<file path="src/rtl/div_ctrl_pkg.sv">
`default_nettype none
// ============================================================================
// Module      : div_ctrl_pkg
// Description : Shared types and helpers for the clock-divider controller.
//               - state_t     : controller state encoding (IDLE/RUN/STOP)
//               - DIV_MIN     : smallest legal divide ratio
//               - high_start  : period position where the high phase begins
// Revision    : 1.0 - initial release
// ============================================================================
package div_ctrl_pkg;

    typedef enum logic [1:0] {
        IDLE = 2'd0,
        RUN  = 2'd1,
        STOP = 2'd2
    } state_t;

    localparam int unsigned DIV_MIN = 2;

    // Low phase occupies positions 0..floor(N/2)-1, so the high phase
    // (and the tick) starts at floor(N/2).
    function automatic int unsigned high_start(input int unsigned n);
        return n >> 1;
    endfunction

endpackage
`default_nettype wire

</file>
<file path="src/rtl/div_core.sv">
`default_nettype none
// ============================================================================
// Module      : div_core
// Description : Period counter and phase compare for the clock divider.
//               Holds the ratio in effect and produces the registered divided
//               clock and tick for the cycle that follows each edge.
// Ports       : clk_i     - system clock
//               rst_ni    - asynchronous active-low reset
//               run       - core is active in the next cycle
//               load_div  - take 'div' as the ratio from the next cycle on
//               div       - ratio to load
//               clk       - divided clock (registered)
//               tick      - pulse at the first high cycle of each period
//               boundary  - current cycle is the last position of a period
//               cur_div   - ratio currently in effect
// Revision    : 1.0 - initial release
// ============================================================================
module div_core
    import div_ctrl_pkg::*;
#(
    parameter int unsigned W           = 8,
    parameter int unsigned DEFAULT_DIV = 3
) (
    input  logic         clk_i,
    input  logic         rst_ni,
    input  logic         run,
    input  logic         load_div,
    input  logic [W-1:0] div,
    output logic         clk,
    output logic         tick,
    output logic         boundary,
    output logic [W-1:0] cur_div
);

    logic         r_active;
    logic [W-1:0] r_cnt;
    logic [W-1:0] r_div;
    logic         r_clk;
    logic         r_tick;

    logic [W-1:0] w_div_nxt;
    logic [W-1:0] w_cnt_nxt;
    logic [W-1:0] w_high_start;
    logic         w_boundary;

    // The controller only loads a new ratio while idle or exactly at a
    // period boundary, so the counter restarts at 0 whenever the ratio
    // changes and can never sit above N-1.
    assign w_div_nxt    = load_div ? div : r_div;
    assign w_boundary   = r_active && (r_cnt == (r_div - W'(1)));
    assign w_high_start = W'(high_start(32'(w_div_nxt)));

    always_comb begin
        w_cnt_nxt = '0;
        if (run && r_active && !w_boundary) begin
            w_cnt_nxt = r_cnt + W'(1);
        end
    end

    always_ff @(posedge clk_i or negedge rst_ni) begin
        if (!rst_ni) begin
            r_active <= 1'b0;
            r_cnt    <= '0;
            r_div    <= W'(DEFAULT_DIV);
            r_clk    <= 1'b0;
            r_tick   <= 1'b0;
        end else begin
            r_active <= run;
            r_cnt    <= w_cnt_nxt;
            r_div    <= w_div_nxt;
            // Outputs are computed for the position the counter enters.
            r_clk    <= run && (w_cnt_nxt >= w_high_start);
            r_tick   <= run && (w_cnt_nxt == w_high_start);
        end
    end

    assign clk      = r_clk;
    assign tick     = r_tick;
    assign boundary = w_boundary;
    assign cur_div  = r_div;

endmodule
`default_nettype wire

</file>
<file path="src/rtl/div_ctrl.sv">
`default_nettype none
// ============================================================================
// Module      : div_ctrl
// Description : Runtime-programmable clock-divider controller. Sequences
//               start/stop and ratio changes so the divided clock never
//               carries a truncated or glitched phase.
// Ports       : clk_i        - system clock
//               rst_ni       - asynchronous active-low reset
//               en_i         - run request (level)
//               cfg_valid_i  - new ratio offered
//               cfg_div_i    - offered ratio N
//               cfg_ready_o  - a ratio can be accepted this cycle
//               cfg_err_o    - pulse: accepted ratio was illegal, discarded
//               clk_o        - divided clock (registered)
//               tick_o       - pulse in the first high cycle of each period
//               busy_o       - controller is not idle
//               cur_div_o    - ratio currently in effect
// Revision    : 1.0 - initial release
// ============================================================================
module div_ctrl
    import div_ctrl_pkg::*;
#(
    parameter int unsigned W           = 8,
    parameter int unsigned DEFAULT_DIV = 3
) (
    input  logic         clk_i,
    input  logic         rst_ni,
    input  logic         en_i,
    input  logic         cfg_valid_i,
    input  logic [W-1:0] cfg_div_i,
    output logic         cfg_ready_o,
    output logic         cfg_err_o,
    output logic         clk_o,
    output logic         tick_o,
    output logic         busy_o,
    output logic [W-1:0] cur_div_o
);

    state_t       r_state;
    state_t       w_state_nxt;
    logic         r_pend_vld;
    logic [W-1:0] r_pend_div;
    logic         r_err;

    logic         w_ready;
    logic         w_xfer;
    logic         w_legal;
    logic         w_boundary;
    logic         w_apply;
    logic         w_load_div;
    logic [W-1:0] w_div;
    logic         w_run;

    // One ratio may be in flight while running; while stopping the
    // controller takes nothing so the wind-down period stays predictable.
    assign w_ready = (r_state == IDLE) || ((r_state == RUN) && !r_pend_vld);
    assign w_xfer  = cfg_valid_i && w_ready;
    assign w_legal = (cfg_div_i >= W'(DIV_MIN));

    always_comb begin
        w_state_nxt = r_state;
        w_apply     = 1'b0;
        w_load_div  = 1'b0;
        w_div       = r_pend_div;
        case (r_state)
            IDLE: begin
                // No period in progress: a legal ratio takes effect at once,
                // including for a period started by the same edge.
                w_div      = cfg_div_i;
                w_load_div = w_xfer && w_legal;
                if (en_i) begin
                    w_state_nxt = RUN;
                end
            end
            RUN: begin
                w_apply    = w_boundary && r_pend_vld;
                w_load_div = w_apply;
                if (!en_i) begin
                    w_state_nxt = STOP;
                end
            end
            STOP: begin
                w_apply    = w_boundary && r_pend_vld;
                w_load_div = w_apply;
                if (en_i) begin
                    w_state_nxt = RUN;
                end else if (w_boundary) begin
                    w_state_nxt = IDLE;
                end
            end
            default: begin
                w_state_nxt = IDLE;
            end
        endcase
    end

    assign w_run = (w_state_nxt != IDLE);

    always_ff @(posedge clk_i or negedge rst_ni) begin
        if (!rst_ni) begin
            r_state    <= IDLE;
            r_pend_vld <= 1'b0;
            r_pend_div <= '0;
            r_err      <= 1'b0;
        end else begin
            r_state <= w_state_nxt;
            r_err   <= w_xfer && !w_legal;
            // Apply and load are exclusive: loading needs an empty pending
            // slot, applying needs a full one.
            if (w_apply) begin
                r_pend_vld <= 1'b0;
            end else if ((r_state == RUN) && w_xfer && w_legal) begin
                r_pend_vld <= 1'b1;
                r_pend_div <= cfg_div_i;
            end
        end
    end

    div_core #(
        .W           (W),
        .DEFAULT_DIV (DEFAULT_DIV)
    ) u_core (
        .clk_i    (clk_i),
        .rst_ni   (rst_ni),
        .run      (w_run),
        .load_div (w_load_div),
        .div      (w_div),
        .clk      (clk_o),
        .tick     (tick_o),
        .boundary (w_boundary),
        .cur_div  (cur_div_o)
    );

    assign cfg_ready_o = w_ready;
    assign cfg_err_o   = r_err;
    assign busy_o      = (r_state != IDLE);

endmodule
`default_nettype wire
</file>
<file path="config.mk">
export PLATFORM = ihp-sg13g2
export DESIGN_NAME = div_ctrl
export DESIGN_NICKNAME = d
export VERILOG_FILES = /design/src/rtl/div_ctrl_pkg.sv /design/src/rtl/div_core.sv /design/src/rtl/div_ctrl.sv
export SDC_FILE = /design/constraint.sdc
export NUM_CORES = 1
export LEC_CHECK = 0
export ABC_AREA = 1
export BUFFER_PORTS_ARGS = -buffer_cell sg13g2_buf_2
export CORE_MARGIN = 25
export CORE_UTILIZATION = 58
export CTS_CLUSTER_SIZE = 6
export DETAILED_ROUTE_END_ITERATION = 10
export PLACE_DENSITY = 0.85
export RECOVER_POWER = 50
export SLEW_MARGIN = 20
export SYNTH_ARGS = -nofsm -noshare
export SYNTH_HDL_FRONTEND = slang
export SYNTH_SLANG_ARGS = --single-unit
</file>
<file path="constraint.sdc">
create_clock -name clk_i -period 1.8 [get_ports clk_i]
set_input_delay 0.09 -clock clk_i [delete_from_list [all_inputs] [get_ports clk_i]]
set_output_delay 0.09 -clock clk_i [all_outputs]
set_load 0.01 [all_outputs]
</file>
* Word-level counts from Yosys, hierarchy flattened
Index checks and enable logic that the tools add are counted.
Storage, ports and cells: flip-flop bits (word level) 31, output and inout bits 13
Cells by class: order comparisons 2, bitwise operators 1, equal/unequal tests 4, multiplexer cells 12, add/sub/neg operators 2, reduce and logical (&&, ||, !) cells 22
Operators with widths (number):
- two-way mux 8 bit | 3
- logical AND 1 bit | 12
- adder 8 x 1 -> 8 bit (second input constant) | 1
- == test 8 x 7 -> 1 bit | 1
- == test 8 bit | 1
- greater-or-equal comparator 8 x 2 -> 1 bit (second input constant) | 1
- greater-or-equal comparator 8 x 7 -> 1 bit | 1
- two-way mux 2 bit | 4
- subtractor 8 x 1 -> 8 bit (second input constant) | 1
- case mux 2 bit (3 select lines) | 1
- nonzero test 2 bit | 3
- zero test 1 bit | 3
- two-way mux 1 bit | 3
- == test 2 x 1 -> 1 bit (second input constant) | 1
- == test 2 bit (second input constant) | 1
- zero test 2 bit | 1
- case mux 1 bit (2 select lines) | 1
- AND reduction 2 bit | 1
- OR reduction 2 bit | 1
- logical OR 1 bit | 1
- NOT 1 bit | 1

* Depth between registers and ports, before layout
Gate-level depths: netlist (run 1).
depth in word-level cells 12, mapped depth 21, depth with buffers taken out 21

* Modules after synthesis
From an unflattened synthesis (run 1), not the netlist that was laid out.
Second synthesis, totals: cells, all modules 251, area total of the unflattened synthesis 3394.7 µm²
Modules (own cells, without submodules):
- div_core | times used 1, area an instance 2219.0 µm², cells each 172
- div_ctrl | times used 1, area an instance 1175.7 µm², cells each 79

* Least setup slack after synthesis (run 1)
OpenSTA, ideal clock, no wires.
path type register to register, start reg u_core.r_div[1] (netlist: u_core.cur_div[1]), end reg u_core.r_clk (netlist: u_core.clk), setup time 0.122 ns, arrival 1.509 ns, data required time 1.678 ns, buffers on the path 1, slack 0.168 ns, cell stages (with the launch flop) 20, path through dfrbpq_1 -> nand2_2 -> nor2_2 -> nand2_2 -> nor2_2 -> nand3_1 -> nand2_1 -> nor2b_1 -> nor2_2 -> nand3_1 -> nand2_2 -> buf_8 -> nand2_2 -> o21ai_1 -> nor2_1 -> nor2_2 -> nand2_2 -> nor2_2 -> nand2_1 -> a21oi_1
Between the ends: elaborated cells between the ends (all ways) 16, those cells by class add/sub: 1; order compare: 1; eq/ne: 1; mux: 6; reduce/logical: 7
RTL lines:
- from (decl) | RTL line div_core.sv:37 | logic [W-1:0] r_div;
- from (signal assigned) | RTL line div_core.sv:64 | r_div <= W'(DEFAULT_DIV);
- from (signal assigned) | RTL line div_core.sv:70 | r_div <= w_div_nxt;
- subtractor 8 x 1 -> 8 bit | RTL line div_core.sv:50 | assign w_boundary = r_active && (r_cnt == (r_div - W'(1)));
- == test 8 bit | RTL line div_core.sv:50
- logical AND 1 bit | RTL line div_core.sv:50
- logical AND 1 bit | RTL line div_ctrl.sv:76, div_ctrl.sv:83
- case mux 1 bit (2 select lines) | RTL line div_ctrl.sv:65 | case (r_state)
- two-way mux 8 bit | RTL line div_core.sv:49 | assign w_div_nxt = load_div ? div : r_div;
- net u_core.w_div_nxt[6] | RTL line div_core.sv:41 | logic [W-1:0] w_div_nxt;
- greater-or-equal comparator 8 x 7 -> 1 bit | RTL line div_core.sv:72 | r_clk <= run && (w_cnt_nxt >= w_high_start);
- logical AND 1 bit | RTL line div_core.sv:72
- to (signal assigned) | RTL line div_core.sv:72
- to (decl) | RTL line div_core.sv:38 | logic r_clk;
The timed path passes the listed nets, and every way through them passes these cells. A chain may end at the register's enable or synchronous reset.

* Final worst setup path (run 1)
start reg u_core.r_div[1] (netlist: u_core.cur_div[1]), end reg u_core.r_tick (netlist: u_core.tick)
Between the ends: longest elaborated chain between the ends 12, elaborated cells between the ends (all ways) 16, those cells by class add/sub: 1; eq/ne: 2; mux: 6; reduce/logical: 7
RTL lines:
- subtractor 8 x 1 -> 8 bit | RTL line div_core.sv:50
- == test 8 bit | RTL line div_core.sv:50
- logical AND 1 bit | RTL line div_core.sv:50
- two-way mux 2 bit | RTL line div_ctrl.sv:87 | end else if (w_boundary) begin
- two-way mux 2 bit | RTL line div_ctrl.sv:85 | if (en_i) begin
- case mux 2 bit (3 select lines) | RTL line div_ctrl.sv:65
- nonzero test 2 bit | RTL line div_ctrl.sv:97 | assign w_run = (w_state_nxt != IDLE);
- logical AND 1 bit (2 in a row) | RTL line div_core.sv:55 | if (run && r_active && !w_boundary) begin
- two-way mux 8 bit | RTL line div_core.sv:55
- == test 8 x 7 -> 1 bit | RTL line div_core.sv:73 | r_tick <= run && (w_cnt_nxt == w_high_start);
- logical AND 1 bit (*) | RTL line div_core.sv:73
- to (signal assigned) | RTL line div_core.sv:73
- to (decl) | RTL line div_core.sv:39 | logic r_tick;
Every way passes the cells marked *; elsewhere a longest branch is shown, timed or not.

==> metrics, run 1 <==
status finished, final reports clean; Most used DFF post-synth dfrbpq_1; first-pass GRT wire length between 9000 and 10000 um; CP max stage cell dfrbpq_2; Final Skew 0.00449 ns; Starting Density 0.615; final std cells w/o fill ~310; routed len/inst 19.5 um; dpl cells around 290; slew margin rel. 0.916; Metal4 Use GR 0.00237; post-synthesis cell area ~3300 um2; layout cell share with drive strength beyond 1 0.231; final wirelength around 6000 um; CTS tree done; Period Utilization, post-route 0.986; Antenna Nets Post-Route 0; Clock Sink Count 31; Syn Area/Cell between 10 and 15 um2; Remaining Overflow, GRT 0; Netlist cell types 21; Max Freq roughly 560 MHz; Clock Root Buffer buf_4; peak supply drop 4460 uV; Synth warnings 1; height of the chip ~130 um; crit-path cells nand2_2, nor2_2, nand2_2, buf_1, nand2_1, nand2_1, xnor2_1, nand2_1, nor2_2, buf_2, nand3_1, nand2_2, a21oi_2, nand2_2, nor2_2, nor2_2, nand2_2, nor2_2, and3_1; Leak Pwr between 100 and 150 nW; GR peak layer Metal2; Synth Net Count 260; Crit Path Class register to register; CTS clk-pin slew, worst paths about 0.04 ns; DR DRC count 0; vias in the first global route between 1500 and 2000; HP Start cfg_valid_i; post-route minimum period about 1.8 ns; CTS Buf Count 9; Post-Syn Instances between 200 and 250; unrepaired setup endpoints after global routing true; clock latency on the worst-skew pair ~0.22 ns; reg2reg start u_core.cur_div[1]; flop-to-flop setup slack roughly 0.026 ns; Site Rows 19; crit start category register; top area cells in the synthesized netlist dfrbpq_1 46%, nand2_1 15%, inv_1 6.6%; vias per cell approximately 5.6; routed wl Metal3 2290 um; # Max-Cap Violations 0; top cells by count, synth 69 x nand2_1, 40 x inv_1, 31 x dfrbpq_1, 25 x nor2_1; DP Worst Slack -0.00839 ns; Nets about 330; final setup fails 0; Seq cells post-synth 31; CP endpoint kind register; H-tree levels 3; top-count cell post-synth nand2_1; Worst Tran Pin Value around 0.21 ns; crit path capture u_core.tick; # hold bufs at CTS 0; area of the core 5340 um2; Arr. time, crit path 1.87 ns; Pwr Density between 500 and 600 nW/um2; 1st-iter DRT viols slightly above 100; total chip power between 2 and 2.5 mW; Yosys top cell by area dfrbpq_1; Tap Cells 0; Metal4 routed WL between 400 and 500 um; Final Hold Fails 0; GRT Metal3 Usage 0.0736; Ant. Diodes 0; die area roughly 16000 um2; HPWL after DPL approximately 4700 um; crit path from u_core.cur_div[1]; Metal2 WL 3330 um; drt first pass iters 4; sequential share of the synthesized area 0.462; critical path required time 1.90 ns; gr usage total 0.0548; placer congestion estimate around 0.48; Register-to-Register Path Depth 19; worst-path fanout max 6; Buffers on Ports 24; initial antenna violation count 0; largest net degree at the start of global routing 9; final setup TNS 0 ns; io pins 25; max-fanout violation count 0; die width 125 um; Hold Path Class input pin to register; RR Endpoint u_core.tick; CTS max path bufs 2; GRT Metal2 Usage 0.153; Layout Area Growth over Synthesis 20.2%; routed via count 1759; CP peak stage delay ~0.2 ns; fin worst setup slack about 0.026 ns; Final Max Slew Viols 0; Yosys top cell area share 0.462
-- worst min path at each step --
stage | endpoint | slack, ns | cells after the start
CTS | r_pend_div[6] | 0.05 | 1
detailed placement | r_pend_div[4] | 0.28 | 1
finish | cfg_err_o | 0.05 | 3
global placement | cfg_err_o | 0.27 | 3
global route | r_pend_div[3] | 0.05 | 3
floorplan | cfg_err_o | 0.19 | 0
-- routing by layer --
layer   vias up  part of all wire
Metal1      917                 -
Metal2      770              0.55
Metal3       68              0.38
Metal4        4             0.073
Metal5        -            0.0016
-- power breakdown --
part | switching [mW] | internal, mW
logic | 0.382 | 0.270
registers | 0.0682 | 1.12
clock network | 0.153 | 0.184
-- placed cells by master (no fill, tap or decap), types with 3 or more instances in the layout --
cell type	n
dfrbpq_2	3
buf_2	24
nor2b_1	4
nor2_1	21
a21oi_2	4
a21oi_1	10
dfrbpq_1	28
nand2_2	20
xor2_1	6
o21ai_1	15
buf_4	9
inv_1	41
nand2_1	56
nand3_1	15
xnor2_1	6
nor2_2	10
buf_1	32
-- per-stage QoR --
step / hold slack, ns / util / instance area (um2)
final: 0.0549 / 0.739 / 3950
after global routing: 0.0471 / 0.739 / 3950
after CTS: 0.0470 / 0.708 / 3780
after detailed placement: 0.279 / 0.677 / 3620
after global placement: 0.270 / 0.677 / 3620
after floorplan: 0.187 / - / 3280
-- what timing repair did --
action	CTS	global route
setup buffers	1	13
resized for setup	6	21
pin swaps	4	20
endpoints found under the hold margin	0	0
endpoints found under the setup margin	2	2
gates cloned	0	0
-- worst max-delay path: cells and delay by family (launching register included) --
kind	cells	cell delay, ns
XOR/XNOR	1	0.08
flip-flops	1	0.20
buffers and inverters	2	0.18
AND/OR/NAND/NOR	15	1.05
AO/OA/AOI/OAI	1	0.14
-- registers in the layout, indices dropped and copies added, names as in the netlist --
name / flops
r_pend_div: 8
u_core.cur_div: 8
u_core.r_cnt: 8
r_state: 2
cfg_err_o: 1
r_pend_vld: 1
u_core.clk: 1
u_core.r_active: 1
u_core.tick: 1
-- logic make-up after synthesis --
family | after synthesis | share of synthesized area
AND/OR/NAND/NOR | 133 | 0.325
buffers and inverters | 43 | 0.0779
flip-flops | 31 | 0.462
AO/OA/AOI/OAI | 29 | 0.0818
XOR/XNOR | 12 | 0.0530
-- final cells by class --
type | count | area, um2
multi-input cells | 174 | 1590
flip-flops and latches | 31 | 1520
fillers | 267 | 1400
repair buffers | 57 | 474
inverters | 40 | 218
clock buffers | 9 | 131
clock inverters | 1 | 5.44
Power figures use the tool's default switching activity.
==> run 2, diff against run 1 <==
--- a/config.mk
+++ b/config.mk
@@ -7,12 +7,13 @@
 export LEC_CHECK = 0
 export ABC_AREA = 1
 export BUFFER_PORTS_ARGS = -buffer_cell sg13g2_buf_2
-export CORE_MARGIN = 25
-export CORE_UTILIZATION = 58
+export CORE_ASPECT_RATIO = 1.5
+export CORE_UTILIZATION = 30
 export CTS_CLUSTER_SIZE = 6
 export DETAILED_ROUTE_END_ITERATION = 10
-export PLACE_DENSITY = 0.85
+export PLACE_DENSITY = 0.5
 export RECOVER_POWER = 50
+export SETUP_SLACK_MARGIN = 0.02
 export SLEW_MARGIN = 20
 export SYNTH_ARGS = -nofsm -noshare
 export SYNTH_HDL_FRONTEND = slang
==> run 2 against run 1 <==
Compared with the run above: global-route usage is 0.47 points lower; count of clock-buffer cells in the layout is the same; the run now ends with negative setup slack unresolved; clock skew is essentially flat; combinational power is 3.7% higher; register-to-register slack got worse by 0.03 ns; critical path depth is the same; total power is 0.61% higher; fmax fell by 1.9%; sequential share of layout area shrank 1.4 points; worst hold slack worse by 0.017 ns.
==> metrics, run 2 (synthesis results as in run 1) <==
status finished with violations; failing checks negative setup slack; Psw approximately 0.6 mW; routed wl Metal3 2350 um; Nets between 300 and 400; Leak Pwr 413 nW; routed len/inst between 15 and 20 um; clock latency on the worst-skew pair between 0.2 and 0.25 ns; Site Rows 33; final setup TNS -0.00761 ns; HPWL after DPL about 5300 um; Final Skew about 0.0041 ns; Crit Path Class register to register; CP endpoint kind register; Final Hold Fails 0; leading cell type in the layout, fill and taps excluded nand2_1; Pwr Density ~540 nW/um2; worst hold endpoint cfg_err_o; Max Freq 553 MHz; Clk network pwr share 0.154; post-route minimum period around 1.8 ns; Clock Root Buffer buf_4; Worst Hold Slack 0.0383 ns; Buffers on Ports 24; area of the core roughly 11000 um2; unrepaired setup endpoints after global routing true; worst-path fanout max 5; # hold bufs at CTS 0; DR DRC count 0; Remaining Overflow, GRT 0; Hold Path Class input pin to register; Starting Density 0.310; routed via count between 1500 and 2000; CTS max path bufs 2; Ant. Diodes 0; flop-to-flop setup slack -0.008 ns; RR Endpoint u_core.clk; placer congestion estimate between 0.4 and 0.5; largest net degree at the start of global routing 9; uppermost layer routed Metal5; die width between 100 and 150 um; drt first pass iters 4; Comb pwr share 0.308; CTS tree done; max-fanout violation count 0; most frequent cells in the layout 63 x nand2_1, 54 x buf_1, 41 x inv_1; Arr. time, crit path ~1.9 ns; Clock Sink Count 31; vias in the first global route about 1700; final wirelength approximately 6400 um; CTS clk-pin slew, worst paths approximately 0.040 ns; WHS Path Cells 3; slew margin rel. 0.902; Register-to-Register Path Depth 19; Int Power roughly 1.6 mW; Worst Tran Pin Value approximately 0.25 ns; CTS Buf Count 9; final setup fails 1; critical path required time approximately 1.9 ns; total chip power roughly 2.2 mW; share of power burned in registers 0.538; first-pass GRT wire length between 10000 and 15000 um; crit start category register; layout cell share with drive strength beyond 1 0.192; initial antenna violation count 0; vias per cell between 5 and 6; Layout Area Growth over Synthesis 24.5%; # Max-Cap Violations 0; design area 4090 um2; reg2reg start u_core.cur_div[0]; H-tree levels 3; fin worst setup slack -0.00761 ns; Metal4 routed WL between 100 and 150 um; Post-Place Cell Area approximately 3800 um2; Period Utilization, post-route 1.00; sw frac 0.270; gr usage total 0.0501; Metal2 WL around 3900 um; die area between 15000 and 20000 um2; peak supply drop roughly 3300 uV; HP Start cfg_valid_i; 1st-iter DRT viols 80; height of the chip 163 um; Tap Cells 0; Antenna Nets Post-Route 0; Final Max Slew Viols 0; io pins 25
## run 2: cell count changes in the layout (fill, tap and decap cells not counted), moves of 2 or more
| cell | previous run | this run |
|---|---|---|
| nand2_2 | 20 | 13 |
| nand2_1 | 56 | 63 |
| buf_2 | 24 | 22 |
| buf_1 | 32 | 54 |
## run 2: metal layers
| metal | global-route usage | up-vias |
|---|---|---|
| Metal4 | 0 | 2 |
| Metal3 | 0.0696 | 18 |
| Metal5 | 0 | - |
| Metal1 | - | 964 |
| Metal2 | 0.138 | 720 |
## run 2: final cells by class
cell class	instances	area, um2
inverters	40	218
clock buffers	9	131
flip-flops and latches	31	1520
clock inverters	1	5.44
fillers	738	6510
multi-input cells	174	1570
repair buffers	78	639
## run 2: what timing repair did
item                                    in CTS  in global routing
endpoints found under the setup margin       2                  4
cloned                                       0                  0
resized for setup                           14                  6
setup buffers                               13                  3
pin swaps                                   16                 13
## run 2: worst max path at each step
stage                       to  slack, ns         startpoint
floorplan           u_core.clk       0.17  u_core.cur_div[1]
global placement    u_core.clk      -0.10  u_core.cur_div[1]
detailed placement  u_core.clk      -0.12  u_core.cur_div[1]
CTS                 u_core.clk      -0.03  u_core.cur_div[0]
global route        u_core.clk      -0.21  u_core.cur_div[0]
finish              u_core.clk     -0.008  u_core.cur_div[0]
## run 2: worst max-delay path, stage by stage (launching register included)
cell	delay, ns
dfrbpq_2	0.21
nand2_2	0.06
nor2_2	0.08
nand2_2	0.08
nor2_2	0.08
nand3_1	0.12
nand2_1	0.06
nor2b_1	0.04
nor2_2	0.10
nand3_1	0.13
nand2_2	0.07
a21oi_2	0.12
buf_2	0.12
nand2_2	0.05
nor2_2	0.04
nor2_2	0.07
nand2_2	0.06
nor2_2	0.07
nand2_1	0.06
a21oi_1	0.06
## run 2: power groups by stage
stage                     combinational [mW]  sequential, mW  clock [mW]
after floorplan                        0.365            1.20           0
after global placement                 0.640            1.19           0
after detailed placement               0.640            1.19           0
after CTS                              0.693            1.18       0.348
after global routing                   0.774            1.19       0.378
final                                  0.676            1.18       0.338
## run 2: stage by stage
step	worst slack (ns)	std cells	util
after detailed placement	-0.123	310	0.358
after global routing	-0.207	333	0.386
final	-0.00761	333	0.386
after global placement	-0.104	310	0.358
after CTS	-0.0303	333	0.385
after floorplan	0.168	248	-
==> run 3, diff against run 2 <==
==> constraint.sdc (replaced) <==
create_clock -name clk_i -period 2.2 [get_ports clk_i]
set_input_delay 0.44 -clock clk_i [delete_from_list [all_inputs] [get_ports clk_i]]
set_output_delay 0.44 -clock clk_i [all_outputs]
set_load 0.01 [all_outputs]
==> run 3 against run 2 <==
Compared with the run above: the run now ends clean; global-route usage decreased by 0.13 points; via count is 6.2% lower; design area is 8.8% lower; critical path type unchanged.
==> metrics, run 3 (synthesis results as in run 1) <==
status finished, final reports clean; flop-to-flop setup slack 0.22 ns; Final Skew between 0.004 and 0.005 ns; delay-heaviest family, CP simple AND/OR/NAND/NOR gates; register area about 1500 um2; critical path required time ~2.3 ns; Leak Pwr between 400 and 500 nW; CP endpoint kind register; Period Utilization, post-route 0.898; leading cell type in the layout, fill and taps excluded nand2_1; multi-input logic area 1520 um2; unrepaired setup endpoints after global routing false; routed len/inst ~21 um; Final Max Slew Viols 0; peak supply drop 3100 uV; die area about 20000 um2; # hold bufs at CTS 0; vias in the first global route 1634; CTS Buf Count 9; slew margin rel. 0.909; critical path buffer and inverter count 4; CP peak stage delay between 0.2 and 0.25 ns; final std cells w/o fill ~290; CTS max path bufs 2; # Max-Cap Violations 0; Crit Path Class register to register; initial antenna violation count 0; placer congestion estimate 0.478; Clock Sink Count 31; Clock Root Buffer buf_4; routed wl Metal3 2320 um; first-pass GRT wire length approximately 10000 um; final wirelength between 6000 and 7000 um; most used cell, CP nand2_1; routed via count 1598; most frequent cells in the layout 69 x nand2_1, 40 x inv_1, 30 x dfrbpq_1; layout cell share with drive strength beyond 1 0.164; fin worst setup slack between 0.2 and 0.25 ns; die width ~120 um; total chip power between 1.5 and 2 mW; reg2reg start u_core.cur_div[2]; 1st-iter DRT viols 63; CP max stage cell dfrbpq_1; DR DRC count 0; crit start category register; Site Rows 33; dpl cells 280; RR Endpoint u_core.clk; DP Worst Slack around 0.066 ns; io pins 25; Metal2 WL ~3800 um; Pwr Density approximately 460 nW/um2; H-tree levels 3; worst-path fanout max 8; crit path from u_core.cur_div[2]; Buffers on Ports 24; Tap Cells 0; area of the core 10600 um2; crit path capture u_core.clk; Max Freq 506 MHz; largest net degree at the start of global routing 9; Final Hold Fails 0; Fillers about 740; Hold Path Class register to register; HPWL after DPL around 5100 um; gr usage total 0.0487; clock latency on the worst-skew pair approximately 0.23 ns; final setup fails 0; Nets slightly above 300; max-fanout violation count 0; CTS clk-pin slew, worst paths roughly 0.04 ns; final setup TNS 0 ns; Worst Hold Slack 0.292 ns; vias per cell about 5.5; Antenna Nets Post-Route 0; Remaining Overflow, GRT 0; Starting Density 0.310; Metal4 routed WL between 150 and 200 um; Layout Area Growth over Synthesis 13.5%; Register-to-Register Path Depth 23; CTS tree done; post-route minimum period 1.98 ns; Ant. Diodes 0; WP depth 23; Worst Tran Pin Value roughly 0.23 ns; crit-path cells inv_1, nand3_1, nand2_1, nand2_1, nand2_1, nand2_1, nor2_1, nand2_1, nor2_2, nand3_1, buf_4, nand2_2, buf_8, nand2_1, nand2_1, inv_1, nand2_1, nand2_1, nor2_2, nand2_1, nand2_1, nand2_1, a21oi_1; height of the chip around 160 um; drt first pass iters 4; Arr. time, crit path between 2 and 2.5 ns
==> run 3: per-layer routing <==
| layer | vias up | global-route usage | share of wire |
|---|---|---|---|
| Metal2 | 687 | 0.137 | 0.60 |
| Metal3 | 26 | 0.0655 | 0.37 |
| Metal5 | - | 0 | 0 |
| Metal4 | 0 | 0 | 0.030 |
| Metal1 | 885 | - | - |
==> run 3: worst min-delay path by stage <==
stage                        startpoint  depth (start not counted)  slack (ns)            end
after floorplan           r_pend_div[1]                          2        0.27  r_pend_div[1]
after global placement    r_pend_div[6]                          2        0.28  r_pend_div[6]
after detailed placement  r_pend_div[6]                          2        0.28  r_pend_div[6]
after CTS                 r_pend_div[6]                          2        0.30  r_pend_div[6]
after global routing      r_pend_div[6]                          2        0.30  r_pend_div[6]
final                     r_pend_div[0]                          2        0.29  r_pend_div[0]
==> run 3: metrics by stage <==
| stage | cell area, um2 | util |
|---|---|---|
| global placement | 3550 | 0.335 |
| global route | 3730 | 0.352 |
| floorplan | 3280 | - |
| CTS | 3680 | 0.347 |
| finish | 3730 | 0.352 |
| detailed placement | 3550 | 0.335 |
==> run 3: layout make-up <==
type	instances	area share
clock inverter	1	0.00146
inverter	40	0.0589
sequential	31	0.408
clock buffer	9	0.0351
timing repair buffer	38	0.0896
multi-input combinational	174	0.407
==> run 3: worst register-to-register path: cells and delay by family (launching register included) <==
kind	cells	stage delay (ns)
buffers and inverters	4	0.32
AOI/OAI and AO/OA	1	0.06
DFF	1	0.21
and+or+nand+nor	18	1.28
==> run 3: timing repair <==
action                                 in CTS  in global routing
setup endpoints to repair                   0                  2
gates resized for setup                     0                  6
endpoints found under the hold margin       0                  0
setup buffers                               0                  3
==> run 3: power breakdown <==
| part | switching, mW | total, mW | internal [mW] |
|---|---|---|---|
| logic | 0.263 | 0.446 | 0.183 |
| registers | 0.0646 | 0.980 | 0.915 |
| clock network | 0.138 | 0.289 | 0.150 |
